File: config.mk
export PLATFORM = asap7
export DESIGN_NAME = pipeline_ctrl
export DESIGN_NICKNAME = d
export VERILOG_FILES = /design/src/rtl/pipeline_ctrl.sv
export SDC_FILE = /design/constraint.sdc
export NUM_CORES = 1
export LEC_CHECK = 0
export ABC_AREA = 1
export BUFFER_PORTS_ARGS = -buffer_cell BUFx2_ASAP7_75t_R
export CAP_MARGIN = 20
export CORE_MARGIN = 2
export CORE_UTILIZATION = 58
export CORNER = WC
export DETAILED_ROUTE_END_ITERATION = 7
export GPL_ROUTABILITY_DRIVEN = 0
export PLACE_DENSITY = 0.88
export SLEW_MARGIN = 20
export SYNTH_ARGS = -nofsm -noshare
export SYNTH_HDL_FRONTEND = slang
export SYNTH_SLANG_ARGS = --single-unit
File: constraint.sdc
# times in ps, capacitances in fF
create_clock -name CLK -period 515 [get_ports CLK]
set_input_delay 51.5 -clock CLK [delete_from_list [all_inputs] [get_ports CLK]]
set_output_delay 51.5 -clock CLK [all_outputs]
set_load 2 [all_outputs]
File: src/rtl/pipeline_ctrl.sv
// Stall/flush sequencer for the 5-stage pipeline plus the MULT/DIV IDLE/BUSY/DONE scheduler.
// Enables/flushes and MD_Go are combinational from this cycle's requests; HI/LO strobe/busy decode registered state.
module pipeline_ctrl #(
  parameter int MUL_LAT = 4,
  parameter int DIV_LAT = 32,
  parameter int CNT_W   = 6
) (
  input  logic        CLK,
  input  logic        RST_n,
  input  logic        Stall,
  input  logic        BranchTaken_D,
  input  logic        HaltReq_D,
  input  logic        HiLoRead_D,
  input  logic        MulDivStart_E,
  input  logic        MulDivIsDiv_E,
  output logic        PC_EN,
  output logic        IFID_EN,
  output logic        IDEX_EN,
  output logic        IFID_FLUSH,
  output logic        IDEX_FLUSH,
  output logic        EXMEM_FLUSH,
  output logic        MD_Go,
  output logic        MD_HiLoWE,
  output logic        MD_Busy,
  output logic        Halted,
  output logic [31:0] StallCycles
);

  typedef enum logic [1:0] {
    IDLE = 2'd0,
    BUSY = 2'd1,
    DONE = 2'd2
  } md_state_t;

  localparam logic [CNT_W-1:0] MUL_LD = CNT_W'(MUL_LAT - 1);
  localparam logic [CNT_W-1:0] DIV_LD = CNT_W'(DIV_LAT - 1);

  md_state_t        r_state;
  md_state_t        w_state_nxt;
  logic [CNT_W-1:0] r_cnt;
  logic [CNT_W-1:0] w_cnt_nxt;
  logic             r_halted;
  logic [31:0]      r_stall_cnt;

  logic w_accept;
  logic w_ex_stall;
  logic w_id_stall;
  logic w_halt_set;

  assign w_accept   = RST_n && MulDivStart_E && (r_state != BUSY) && !r_halted;
  assign w_ex_stall = MulDivStart_E && (r_state == BUSY);
  assign w_id_stall = Stall || (HiLoRead_D && ((r_state == BUSY) || w_accept));
  assign w_halt_set = RST_n && !r_halted && !w_ex_stall && !w_id_stall && HaltReq_D;

  // Mult/div scheduler: exactly LAT cycles in BUSY, one DONE cycle for the HI/LO write.
  always_comb begin
    w_state_nxt = r_state;
    w_cnt_nxt   = r_cnt;
    unique case (r_state)
      IDLE, DONE: begin
        if (w_accept) begin
          w_state_nxt = BUSY;
          w_cnt_nxt   = MulDivIsDiv_E ? DIV_LD : MUL_LD;
        end else begin
          w_state_nxt = IDLE;
        end
      end
      BUSY: begin
        if (r_cnt != '0) begin
          w_cnt_nxt = r_cnt - 1'b1;
        end else begin
          w_state_nxt = DONE;
        end
      end
      default: w_state_nxt = IDLE;
    endcase
  end

  always_ff @(posedge CLK or negedge RST_n) begin
    if (!RST_n) begin
      r_state <= IDLE;
      r_cnt   <= '0;
    end else begin
      r_state <= w_state_nxt;
      r_cnt   <= w_cnt_nxt;
    end
  end

  // One stall/flush class per cycle, highest priority first.
  always_comb begin
    PC_EN       = 1'b1;
    IFID_EN     = 1'b1;
    IDEX_EN     = 1'b1;
    IFID_FLUSH  = 1'b0;
    IDEX_FLUSH  = 1'b0;
    EXMEM_FLUSH = 1'b0;
    if (!RST_n) begin
      PC_EN   = 1'b0;
      IFID_EN = 1'b0;
      IDEX_EN = 1'b0;
    end else if (r_halted) begin
      PC_EN      = 1'b0;
      IFID_EN    = 1'b0;
      IDEX_FLUSH = 1'b1;
    end else if (w_ex_stall) begin
      PC_EN       = 1'b0;
      IFID_EN     = 1'b0;
      IDEX_EN     = 1'b0;
      EXMEM_FLUSH = 1'b1;
    end else if (w_id_stall || HaltReq_D) begin
      PC_EN      = 1'b0;
      IFID_EN    = 1'b0;
      IDEX_FLUSH = 1'b1;
    end else if (BranchTaken_D) begin
      IFID_FLUSH = 1'b1;
    end
  end

  assign MD_Go     = w_accept;
  assign MD_HiLoWE = (r_state == DONE);
  assign MD_Busy   = (r_state == BUSY);

  always_ff @(posedge CLK or negedge RST_n) begin
    if (!RST_n) begin
      r_halted    <= 1'b0;
      r_stall_cnt <= '0;
    end else begin
      if (w_halt_set) begin
        r_halted <= 1'b1;
      end
      if (!PC_EN && !r_halted && (r_stall_cnt != 32'hFFFF_FFFF)) begin
        r_stall_cnt <= r_stall_cnt + 32'd1;
      end
    end
  end

  assign Halted      = r_halted;
  assign StallCycles = r_stall_cnt;

endmodule
== Word-level counts from Yosys, hierarchy flattened ==
Cells that the tools add are included.
Word-level totals
  flip-flop bits (word level): 41
  output and inout bits: 42
  input bits: 8
  word-level logic and storage cells: 62
Cells by class
  equality and inequality tests: 7
  reductions and logical operators: 23
  add/sub/neg operators: 2
  muxes and demuxes: 26
Operator list (count)
  $add 32x1->32 const B: 1
  $ne 32x32->1 const B: 1
  $mux 1: 20
  $mux 6: 2
  $pmux 6 s2: 1
  $logic_and 1x1->1: 11
  $reduce_bool 6->1: 1
  $sub 6x1->6 const B: 1
  $mux 5: 1
  $logic_not 1->1: 4
  $ne 2x1->1 const B: 2
  $ne 2x2->1 const B: 2
  $pmux 2 s2: 1
  $logic_or 1x1->1: 3
  $reduce_and 3->1: 1
  $eq 2x1->1 const B: 1
  $eq 2x2->1 const B: 1
  $logic_not 2->1: 1
  $mux 2: 1
  $reduce_bool 2->1: 1
  $reduce_or 2->1: 1

== Longest topological paths before layout ==
Gate-level depths: netlist of run 1.
  word-level depth: 14
  mapped depth: 12
  depth with buffers taken out: 9

== Least setup slack after synthesis of run 1 ==
Ideal clock, no wire load.
  path kind: reg-to-reg
  from: register r_stall_cnt[13] (netlist: StallCycles[13])
  to: register r_stall_cnt[7] (netlist: StallCycles[7])
  arrival time: 419.0 ps
  clock period less this slack: 455.7 ps
  path buffers: 2
  cell stages (with the launch flop): 11
  setup slack: 59.3 ps
  required time: 478.4 ps
  setup time: 36.6 ps
  cells stage by stage: DFFASRHQNx1 -> NOR2x1 -> NAND3x1 -> NOR2x2 -> NAND3x2 -> NOR2x2 -> AOI21x1 -> INVx2 -> BUFx6f -> BUFx12f -> OAI21x1
Between the ends
  cells in the longest elaborated chain, start to end: 2
Ends and longest elaborated chain
  start, declared: line 43  | logic [31:0] r_stall_cnt;
  start signal, assigned: line 132  | r_stall_cnt <= r_stall_cnt + 32'd1;
  $ne 32x32->1: line 131  | if (!PC_EN && !r_halted && (r_stall_cnt != 32'hFFFF_FFFF)) begin
  $logic_and 1x1->1: line 131
Every way passes these cells.
A chain may end at the register's enable or synchronous reset.

== Worst setup path in the final report of run 1 ==
  from: register r_stall_cnt[2] (netlist: StallCycles[2])
  to: register r_stall_cnt[14] (netlist: StallCycles[14])
Between the ends
  cells in the longest elaborated chain, start to end: 2
  elaborated cells between the ends (all ways): 3
  those cells by class: add/sub (1); eq/ne (1); reduce/logical (1)
Ends and longest elaborated chain
  parallel branches: the longest is 2 deep, another holds $add 32x1->32
Several ways; the timed one is not identified.

==> results.md, run 1 <==
| Metric | Value |
|---|---|
| Run status | completed |
| Area Overhead vs Synth | 19.41% |
| Flops & latches, synth | 41 |
| Root buffer cell | BUFx2_ASAP7_75t_R |
| Max Clock Skew | 10.40 ps |
| Total count of max-transition violations in the final report | 0 |
| Critical register-to-register path startpoint | StallCycles[2] |
| IO Count | 50 |
| Placed cell count | 457 |
| Wire length per cell after detailed routing | 1.764 µm |
| Setup crit end kind | register |
| Share of the cycle needed by the critical path after routing | 97.15% |
| Area enclosed by the die boundary | 158.0 µm² |
| Initial DRT Pass Iterations | 2 |
| Path category of the worst min-delay check | input port to async pin |
| Post-route cell area | 50.86 µm² |
| Antenna diode count | 0 |
| Post-synthesis instance area | 42.59 µm² |
| Overall fraction of global-route tracks in use | 6.536% |
| Post-synth top cells | OAI21x1_ASAP7_75t_R (70), DFFASRHQNx1_ASAP7_75t_R (41), INVx1_ASAP7_75t_R (40) |
| Mean area per synthesized cell | 0.1378 µm² |
| Cells taking the most area after synthesis | DFFASRHQNx1_ASAP7_75t_R (36%), OAI21x1_ASAP7_75t_R (19%), XOR2x2_ASAP7_75t_R (8.7%) |
| Horizontal die dimension | 12.57 µm |
| Max cap viols | 0 |
| Num CTS Buffers | 5 |
| Leak pwr | 566.7 nW |
| Arrival time of data at the critical path endpoint | 552 ps |
| Post-detailed-placement cell area | 49.18 µm² |
| Actual transition at the worst max-transition pin | 140.6 ps |
| Final WS setup | 14.70 ps |
| DRC violation count after routing | 0 |
| Max VDD drop | 0.002113 V |
| DP HPWL | 661.4 µm |
| Library cell occupying the most area in the post-synthesis netlist | DFFASRHQNx1_ASAP7_75t_R |
| Worst setup path class | register to register |
| Share of cells above drive strength 1 | 31.80% |
| Share of synthesized area occupied by flip-flops and latches | 36.49% |
| Total number of vias | 3013 |
| Worst hold slack across all endpoints | 9.449 ps |
| TNS Setup | 0 ps |
| Dominant cell by count in the synthesized netlist | OAI21x1_ASAP7_75t_R |
| Number of global-route vias before repair | 2815 |
| Netlist cell types | 27 |
| Number of H-tree levels | 2 |
| Longest Clk Path Bufs | 2 |
| Maximum operating frequency | 1999 MHz |
| Final routed wirelength across all metal layers | 836 µm |
| TritonCTS clock tree | built |
| Count of antenna-violating nets left after detailed routing | 0 |
| Clock-pin slew on the worst setup and hold paths | 65 ps |
| Vertical die dimension | 12.57 µm |
| Startpoint types | register |
| Initial core utilization | 60.02% |
| Pre-CTS WS | 31.91 ps |
| Portion of synthesized cell area occupied by the leading cell type | 36.49% |
| Maximum number of pins on one net before global-route repair | 35 |
| First-pass GRT wire length | 1.397 mm |
| Top FF cell, synth | DFFASRHQNx1_ASAP7_75t_R |
| Share of synthesized flip-flops with an asynchronous set or reset | 100.0% |
| Post-DR vias/cell | 6.357 |
| Final Hold Viols | 0 |
| Detailed router's first-iteration violation count | 50 |
| Filler Cells Inserted | 394 |
| Floorplan core area | 70.96 µm² |
| Post-layout minimum cycle time | 500.3 ps |
| Crit Path Max Fanout | 14 |
| Worst-skew pair later-pin latency | 85 ps |
| Crit path launch | StallCycles[2] |
| Final net count | 419 |
| Ratio of total power to cell area | 4991 nW/µm² |
| Clk sink count | 41 |
| Final Instance Count excl. Fillers | 474 |
| Leftover overflow at the end of global routing | 0 |
| Warnings from Yosys | 1 |
| Row count | 31 |
| Gate count after technology mapping | 309 |
| Relative slew slack | 56.05% |
| RSZ-0062 raised after global routing | no |
| Crit path required time | 566 ps |
| Total of buffers placed on input and output ports | 49 |
| Number of setup violations in the final report | 0 |
==> layer usage <==
layer	routed length, µm	vias to the layer above	track usage [%]
M7	0	-	0
M6	0	0	0
M5	21	0	1.533
M4	93	35	2.722
M3	434	184	13.45
M2	286	1650	13.96
M1	-	1144	-
==> critical path, stage by stage (launching register included) <==
cell,delay (ps)
DFFASRHQNx1_ASAP7_75t_R,116
NOR2x1_ASAP7_75t_R,46
NAND3x2_ASAP7_75t_R,43
NOR2x2_ASAP7_75t_R,39
NAND3x2_ASAP7_75t_R,39
NOR2x2_ASAP7_75t_R,26
AOI21x1_ASAP7_75t_R,41
INVx2_ASAP7_75t_R,21
BUFx3_ASAP7_75t_R,56
OAI21x1_ASAP7_75t_R,31
==> cell usage in the layout (no fill, tap or decap) <==
master / instances
AND2x2_ASAP7_75t_R: 11
AND3x1_ASAP7_75t_R: 10
AND4x1_ASAP7_75t_R: 1
AO21x1_ASAP7_75t_R: 11
AOI21x1_ASAP7_75t_R: 7
AOI22x1_ASAP7_75t_R: 1
BUFx10_ASAP7_75t_R: 2
BUFx2_ASAP7_75t_R: 67
BUFx3_ASAP7_75t_R: 3
BUFx4f_ASAP7_75t_R: 1
BUFx6f_ASAP7_75t_R: 1
DFFASRHQNx1_ASAP7_75t_R: 41
INVx1_ASAP7_75t_R: 39
INVx2_ASAP7_75t_R: 5
INVx3_ASAP7_75t_R: 3
NAND2x1_ASAP7_75t_R: 20
NAND2x2_ASAP7_75t_R: 1
NAND3x1_ASAP7_75t_R: 6
NAND3x2_ASAP7_75t_R: 2
NOR2x1_ASAP7_75t_R: 32
NOR2x2_ASAP7_75t_R: 5
NOR3x1_ASAP7_75t_R: 1
OA21x2_ASAP7_75t_R: 4
OAI21x1_ASAP7_75t_R: 70
OR2x2_ASAP7_75t_R: 2
OR3x1_ASAP7_75t_R: 1
TIEHIx1_ASAP7_75t_R: 41
XNOR2x2_ASAP7_75t_R: 1
XOR2x2_ASAP7_75t_R: 23
==> repair_timing <==
item                                    in CTS  in global routing
endpoints found under the setup margin       0                 18
resized for setup                            0                  3
setup buffers                                0                  3
hold buffers                                 3                  1
endpoints found under the hold margin        8                  1
==> state kept, by name, summed over array words and instances, names as in the netlist <==
register	flops
StallCycles	32
r_cnt	6
r_state	2
Halted	1
==> worst paths after layout <==
check | to | cells after the start | slack (ps)
hold reg to reg | StallCycles[31] | 1 | 79
setup reg to reg | StallCycles[14] | 9 | 15
setup / recovery | StallCycles[14] | 9 | 15
max in group asynchronous | StallCycles[18] | 4 | 407
hold / removal | StallCycles[6] | 3 | 9
min in group CLK | r_cnt[4] | 4 | 15
==> report_power, final <==
group | internal (mW) | switching, mW | leakage, nW
clock network | 0.0156 | 0.0252 | 11.1
registers | 0.0683 | 0.0122 | 83.7
logic | 0.0496 | 0.0824 | 472
total | 0.133 | 0.120 | 567
==> stage by stage <==
stage	util [%]	power, mW
2_1_floorplan	-	0.1965
3_3_place_gp	69.30	0.2091
3_5_place_dp	69.30	0.2113
4_1_cts	70.62	0.2514
5_1_grt	71.67	0.2651
6_report	71.67	0.2538
==> layout make-up <==
class | instances | area (µm²) | area share, %
clock buffers | 6 | 0.5686 | 1.118
inverters | 45 | 2.070 | 4.071
flip-flops and latches | 41 | 15.54 | 30.56
repair buffers | 68 | 5.249 | 10.32
multi-input cells | 209 | 23.68 | 46.56
clock inverters | 2 | 0.1458 | 0.2867
tie cells | 41 | 1.793 | 3.526
well taps | 62 | 1.808 | 3.555
==> kinds of logic (layout without fill, tap and decap cells) <==
| logic type | count (synthesis) | after routing | synth area share (%) |
|---|---|---|---|
| AND/OR/NAND/NOR | 92 | 92 | 21.77 |
| other | 1 | 41 | 0.1027 |
| flip-flops | 41 | 41 | 36.49 |
| buffers and inverters | 58 | 121 | 7.942 |
| XOR/XNOR | 24 | 24 | 9.038 |
| AO/OA/AOI/OAI | 93 | 93 | 24.65 |
Note: power is estimated with default switching activity, not from simulation.
==> run 2: changes to the inputs <==
Clock period 515 ps to 550 ps, I/O delays scaled along.
==> run 2 against run 1 <==
Non-clock buffer count is 9 lower. Sequential power is 6.2% lower. Combinational power shrank 9.8%. Via count shrank 2.5%. Final area shrank 2.0%. Register-to-register slack gained 19 ps. Critical path depth is the same. Core utilization down 1.4 points. Sequential share of layout area rose by 0.62 points. Fmax down 3.1%. Wire length is 5.0% lower. Critical path type unchanged. Largest cell class unchanged.
==> results.md, run 2 (synthesis gave the netlist of run 1 again) <==
| Metric | Value | Change |
|---|---|---|
| Run status | completed |  |
| Max VDD drop | 0.002037 V | -3.6% |
| Crit Path Max Fanout | 13 | -1 |
| Initial core utilization | 60.02% | unchanged |
| Global routing's busiest layer | M2 |  |
| Combined area of the multi-input logic cells | 23.62 µm² | -0.25% |
| Clk sink count | 41 | unchanged |
| Detailed router's first-iteration violation count | 80 | +60% |
| Placed cell count | 455 | -0.44% |
| Worst hold slack across all endpoints | 22.92 ps | +13.47 ps |
| Ratio of total power to cell area | 4631 nW/µm² | -7.2% |
| Total count of max-transition violations in the final report | 0 | unchanged |
| Leftover overflow at the end of global routing | 0 | unchanged |
| Antenna diode count | 0 | unchanged |
| Total number of vias | 2938 | -2.5% |
| Post-route cell area | 49.85 µm² | -2.0% |
| Setup crit end kind | register |  |
| Number of setup violations in the final report | 0 | unchanged |
| Share of the cycle needed by the critical path after routing | 93.86% | -3.3 points |
| Startpoint types | register |  |
| Crit path largest cell delay | 123 ps | +7 ps |
| Wire length per cell after detailed routing | 1.708 µm | -3.2% |
| Final Instance Count excl. Fillers | 465 | -1.9% |
| Filler Cells Inserted | 390 | -1.0% |
| Post-layout minimum cycle time | 516.2 ps | +15.93 ps |
| Max FFs per register | 32 | unchanged |
| Clock-pin slew on the worst setup and hold paths | 58 ps | -7 ps |
| Final routed wirelength across all metal layers | 794 µm | -5.0% |
| Actual transition at the worst max-transition pin | 201.4 ps | +60.76 ps |
| Sum of buffers and inverters on the critical path | 2 | unchanged |
| Storage cell area | 15.54 µm² | unchanged |
| M4 Use GR | 2.403% | -0.32 points |
| Critical-path cell with the highest stage delay | DFFASRHQNx1_ASAP7_75t_R |  |
| Overall fraction of global-route tracks in use | 6.168% | -0.37 points |
| Vertical die dimension | 12.57 µm | unchanged |
| Register-to-Register Setup Slack | 34 ps | +19 ps |
| Path category of the worst min-delay check | input port to register |  |
| Max cap viols | 0 | unchanged |
| Total of buffers placed on input and output ports | 49 | unchanged |
| Post-detailed-placement cell area | 49.02 µm² | -0.33% |
| Initial DRT Pass Iterations | 2 | unchanged |
| IO Count | 50 | unchanged |
| Number of gates resized after CTS | 0 | unchanged |
| Maximum operating frequency | 1937 MHz | -3.1% |
| Total power consumption of the routed design | 0.2308 mW | -9.1% |
| TritonCTS clock tree | built |  |
| Count of antenna-violating nets left after detailed routing | 0 | unchanged |
| Leak pwr | 547.5 nW | -3.4% |
| Global Route M2 Usage | 13.20% | -0.76 points |
| Number of global-route vias before repair | 2808 | -0.25% |
| Relative slew slack | 37.06% | -19 points |
| Horizontal die dimension | 12.57 µm | unchanged |
| Num CTS Buffers | 5 | unchanged |
| M3 track demand over resource in global routing | 13.10% | -0.36 points |
| DRC violation count after routing | 0 | unchanged |
| DP HPWL | 637.1 µm | -3.7% |
| Final net count | 410 | -2.1% |
| Arrival time of data at the critical path endpoint | 563 ps | +12 ps |
| Area Overhead vs Synth | 17.05% |  |
| Cell type with the highest occurrence count on the critical path | NOR2x2_ASAP7_75t_R |  |
| Floorplan core area | 70.96 µm² | unchanged |
| TNS Setup | 0 ps | unchanged |
| Root buffer cell | BUFx2_ASAP7_75t_R |  |
| RSZ-0062 raised after global routing | no |  |
| Area enclosed by the die boundary | 158.0 µm² | unchanged |
| Leading cell type in the layout, fill and taps excluded | OAI21x1_ASAP7_75t_R |  |
| Row count | 31 | unchanged |
| Worst-skew pair later-pin latency | 81 ps | -4 ps |
| Share of cells above drive strength 1 | 29.78% | -2.0 points |
| Worst setup path class | register to register |  |
| Cell Chain, Critical Path | NOR2x1, NAND3x1, NOR2x2, NAND3x2, NOR2x2, AOI21x1, INVx2, BUFx2, OAI21x1 |  |
| Number of H-tree levels | 2 | unchanged |
| Max Clock Skew | 8.626 ps | -1.772 ps |
| Most frequent cells in the layout | OAI21x1_ASAP7_75t_R (70), BUFx2_ASAP7_75t_R (62), DFFASRHQNx1_ASAP7_75t_R (41), TIEHIx1_ASAP7_75t_R (41), INVx1_ASAP7_75t_R (40) |  |
| Longest Clk Path Bufs | 2 | unchanged |
| Critical path's top delay family | simple AND/OR/NAND/NOR gates |  |
| First-pass GRT wire length | 1.332 mm | -4.7% |
| Maximum number of pins on one net before global-route repair | 43 | +23% |
| Post-DR vias/cell | 6.318 | -0.60% |
| Crit path required time | 597 ps | +31 ps |
| Final Hold Viols | 0 | unchanged |
run 2: changes by cell type in the layout (fill, tap and decap cells not counted), sizes merged:
| cell | previous run | this run |
|---|---|---|
| BUF | 74 | 66 |
| INV | 47 | 46 |
run 2: path summary, 6_finish.rpt:
| kind | from | endpoint | cells after the start |
|---|---|---|---|
| worst max-delay path | StallCycles[9] | StallCycles[13] | 9 |
| worst min-delay path | MulDivIsDiv_E | r_cnt[4] | 4 |
| worst max register to register | StallCycles[9] | StallCycles[13] | 9 |
| worst min register to register | StallCycles[31] | StallCycles[31] | 1 |
| max in group asynchronous | RST_n | StallCycles[18] | 2 |
| min in group asynchronous | RST_n | StallCycles[5] | 2 |
run 2: repair_timing:
action                                 in CTS  in global routing
setup buffers                               0                  0
setup endpoints to repair                   0                  0
hold buffers                                1                  1
endpoints found under the hold margin       1                  1
run 2: power by group:
| part | internal, mW | switching, mW |
|---|---|---|
| registers | 0.0639 | 0.0116 |
| logic | 0.0439 | 0.0747 |
| clock network | 0.0141 | 0.0220 |
| total | 0.122 | 0.108 |
run 2: per-layer routing:
metal | vias up | wire length [µm]
M7 | - | 0
M6 | 0 | 0
M5 | 0 | 13
M4 | 31 | 87
M3 | 164 | 411
M2 | 1617 | 282
M1 | 1126 | -
run 2: layout make-up:
cell class | instances | area share (%)
Timing Repair Buffer | 59 | 8.716
Tie cell | 41 | 3.598
Tap cell | 62 | 3.627
Multi-Input combinational cell | 209 | 47.38
Clock inverter | 1 | 0.1462
Inverter | 45 | 4.124
Sequential cell | 41 | 31.18
Clock buffer | 7 | 1.228
run 2: worst register-to-register path: cells and delay by family, from the launching register on:
kind | cells | stage delay, ps
buffers and inverters | 2 | 87
flip-flops | 1 | 123
AO/OA/AOI/OAI | 2 | 75
AND/OR/NAND/NOR | 5 | 198
run 2: stage by stage:
stage / util (%) / setup WS, ps
after floorplan: - / 94.33
after CTS: 70.15 / 32.23
final: 70.25 / 33.77
after detailed placement: 69.08 / 40.88
after global routing: 70.25 / 12.90
after global placement: 69.08 / 51.66
==> run 3: changes to the inputs <==
Settings changed: MAX_ROUTING_LAYER set to M5.
==> run 3 against run 2 <==
Sequential cell count unchanged. Largest cell class unchanged. Worst setup slack worse by 8.5 ps. Fmax down 1.6%. Core utilization about the same. Clock power up 5.8%. Via count down 1.7%.
==> results.md, run 3 (synthesis gave the netlist of run 1 again) <==
| Metric | Value | Change |
|---|---|---|
| Max VDD drop | 0.002283 V | +12% |
| First-pass GRT wire length | 1.300 mm | -2.4% |
| M4 WL | 94 µm | +8.0% |
| Share of cells above drive strength 1 | 29.78% | unchanged |
| Startpoint types | register |  |
| Antenna diode count | 0 | unchanged |
| DP HPWL | 624.4 µm | -2.0% |
| Final Instance Count excl. Fillers | 465 | unchanged |
| Area enclosed by the die boundary | 158.0 µm² | unchanged |
| Total count of max-transition violations in the final report | 0 | unchanged |
| Most frequent cells in the layout | OAI21x1_ASAP7_75t_R (70), BUFx2_ASAP7_75t_R (61), DFFASRHQNx1_ASAP7_75t_R (41), TIEHIx1_ASAP7_75t_R (41), INVx1_ASAP7_75t_R (40) |  |
| Max cap viols | 0 | unchanged |
| Total power consumption of the routed design | 0.2325 mW | +0.70% |
| TritonCTS clock tree | built |  |
| Setup crit end kind | register |  |
| Initial DRT Pass Iterations | 3 | +1 |
| Max Clock Skew | 9.862 ps | +1.236 ps |
| Share of the cycle needed by the critical path after routing | 95.41% | +1.5 points |
| Worst setup path class | register to register |  |
| Horizontal die dimension | 12.57 µm | unchanged |
| RSZ-0062 raised after global routing | no |  |
| Ratio of total power to cell area | 4661 nW/µm² | +0.64% |
| Path category of the worst min-delay check | input port to register |  |
| Count of antenna-violating nets left after detailed routing | 0 | unchanged |
| Combined area of the multi-input logic cells | 23.62 µm² | unchanged |
| Leak pwr | 548.6 nW | +0.19% |
| Floorplan core area | 70.96 µm² | unchanged |
| Row count | 31 | unchanged |
| Number of gates resized after CTS | 0 | unchanged |
| Crit path required time | 600 ps | +4 ps |
| Overall fraction of global-route tracks in use | 7.968% | +1.8 points |
| Number of H-tree levels | 2 | unchanged |
| Total number of vias | 2889 | -1.7% |
| Leading cell type in the layout, fill and taps excluded | OAI21x1_ASAP7_75t_R |  |
| TNS Setup | 0 ps | unchanged |
| Leftover overflow at the end of global routing | 0 | unchanged |
| Placed cell count | 455 | unchanged |
| Post-layout minimum cycle time | 524.7 ps | +8.508 ps |
| Maximum number of pins on one net before global-route repair | 43 | unchanged |
| Clock-pin slew on the worst setup and hold paths | 64 ps | +6 ps |
| M3 routed WL | 400 µm | -2.7% |
| Area Overhead vs Synth | 17.12% | about the same |
| Worst-skew pair later-pin latency | 84 ps | +3 ps |
| Initial core utilization | 60.02% | unchanged |
| IO Count | 50 | unchanged |
| Clk sink count | 41 | unchanged |
| Crit Path Max Fanout | 13 | unchanged |
| Filler Cells Inserted | 399 | +2.3% |
| Relative slew slack | 38.88% | +1.8 points |
| Final Hold Viols | 0 | unchanged |
| Run status | completed |  |
| Max FFs per register | 32 | unchanged |
| Arrival time of data at the critical path endpoint | 575 ps | +12 ps |
| Detailed router's first-iteration violation count | 54 | -33% |
| Total of buffers placed on input and output ports | 49 | unchanged |
| Maximum operating frequency | 1906 MHz | -1.6% |
| Number of global-route vias before repair | 2783 | -0.89% |
| Num CTS Buffers | 5 | unchanged |
| Final routed wirelength across all metal layers | 785 µm | -1.1% |
| Vertical die dimension | 12.57 µm | unchanged |
| Root buffer cell | BUFx2_ASAP7_75t_R |  |
| Post-DR vias/cell | 6.213 | -1.7% |
| Longest Clk Path Bufs | 2 | unchanged |
| Actual transition at the worst max-transition pin | 195.6 ps | -5.824 ps |
| Wire length per cell after detailed routing | 1.688 µm | -1.1% |
| Number of setup violations in the final report | 0 | unchanged |
| Final net count | 410 | unchanged |
| WL M2 | 273 µm | -3.2% |
| DRC violation count after routing | 0 | unchanged |
| Storage cell area | 15.54 µm² | unchanged |
run 3: changes by cell type in the layout (fill, tap and decap cells not counted):
| cell | previous run | this run |
|---|---|---|
| BUFx8_ASAP7_75t_R | 1 | 0 |
| INVx3_ASAP7_75t_R | 2 | 3 |
| BUFx2_ASAP7_75t_R | 62 | 61 |
| BUFx10_ASAP7_75t_R | 0 | 1 |
run 3: per-stage QoR:
step	setup WS [ps]	hold slack [ps]	util, %	cell area [µm²]
6_report	25.26	15.95	70.29	49.88
5_1_grt	5.210	12.46	70.29	49.88
4_1_cts	27.27	2.395	70.19	49.81
3_5_place_dp	40.55	82.35	69.08	49.02
3_3_place_gp	51.48	81.33	69.08	49.02
2_1_floorplan	94.33	26.75	-	44.34
run 3: timing repair:
item | 4_1_cts | 5_1_grt
endpoints found under the hold margin | 1 | 1
hold buffers | 1 | 1
setup buffers | 0 | 0
run 3: routing by layer:
metal	up-vias	part of all wire [%]	GRT usage (%)
M6	0	0	-
M4	33	12	2.771
M2	1585	35	12.89
M5	0	2.2	1.382
M1	1126	-	-
M7	-	0	-
M3	145	51	12.65
run 3: layout make-up:
class                      count  share of cell area [%]
inverter                      45                   4.122
timing repair buffer          59                   8.711
tap                           62                   3.625
clock inverter                 2                  0.2923
tie                           41                   3.595
multi-input combinational    209                   47.35
clock buffer                   6                   1.140
sequential                    41                   31.16
run 3: final timing paths:
check	startpoint	to	slack, ps	cells past startpoint
max reg2reg	StallCycles[9]	StallCycles[14]	25	9
min in group asynchronous	RST_n	StallCycles[7]	20	2
max	StallCycles[9]	StallCycles[14]	25	9
min	MulDivIsDiv_E	r_cnt[4]	16	4
min reg2reg	StallCycles[31]	StallCycles[31]	81	1
max in group asynchronous	RST_n	StallCycles[19]	468	2
run 3: worst max-delay path: stages (launching register included):
cell and delay, ps:
DFFASRHQNx1_ASAP7_75t_R 126, NOR2x1_ASAP7_75t_R 47, NAND3x1_ASAP7_75t_R 45, NOR2x2_ASAP7_75t_R 40, NAND3x2_ASAP7_75t_R 42, NOR2x2_ASAP7_75t_R 26, AOI21x1_ASAP7_75t_R 38, INVx2_ASAP7_75t_R 19
BUFx2_ASAP7_75t_R 67, OAI21x1_ASAP7_75t_R 32
run 3: report_power, final:
| part | internal [mW] | switching [mW] | leakage [nW] |
|---|---|---|---|
| sequential | 0.0639 | 0.0113 | 83.7 |
| combinational | 0.0439 | 0.0747 | 454 |
| clock | 0.0146 | 0.0236 | 11.1 |
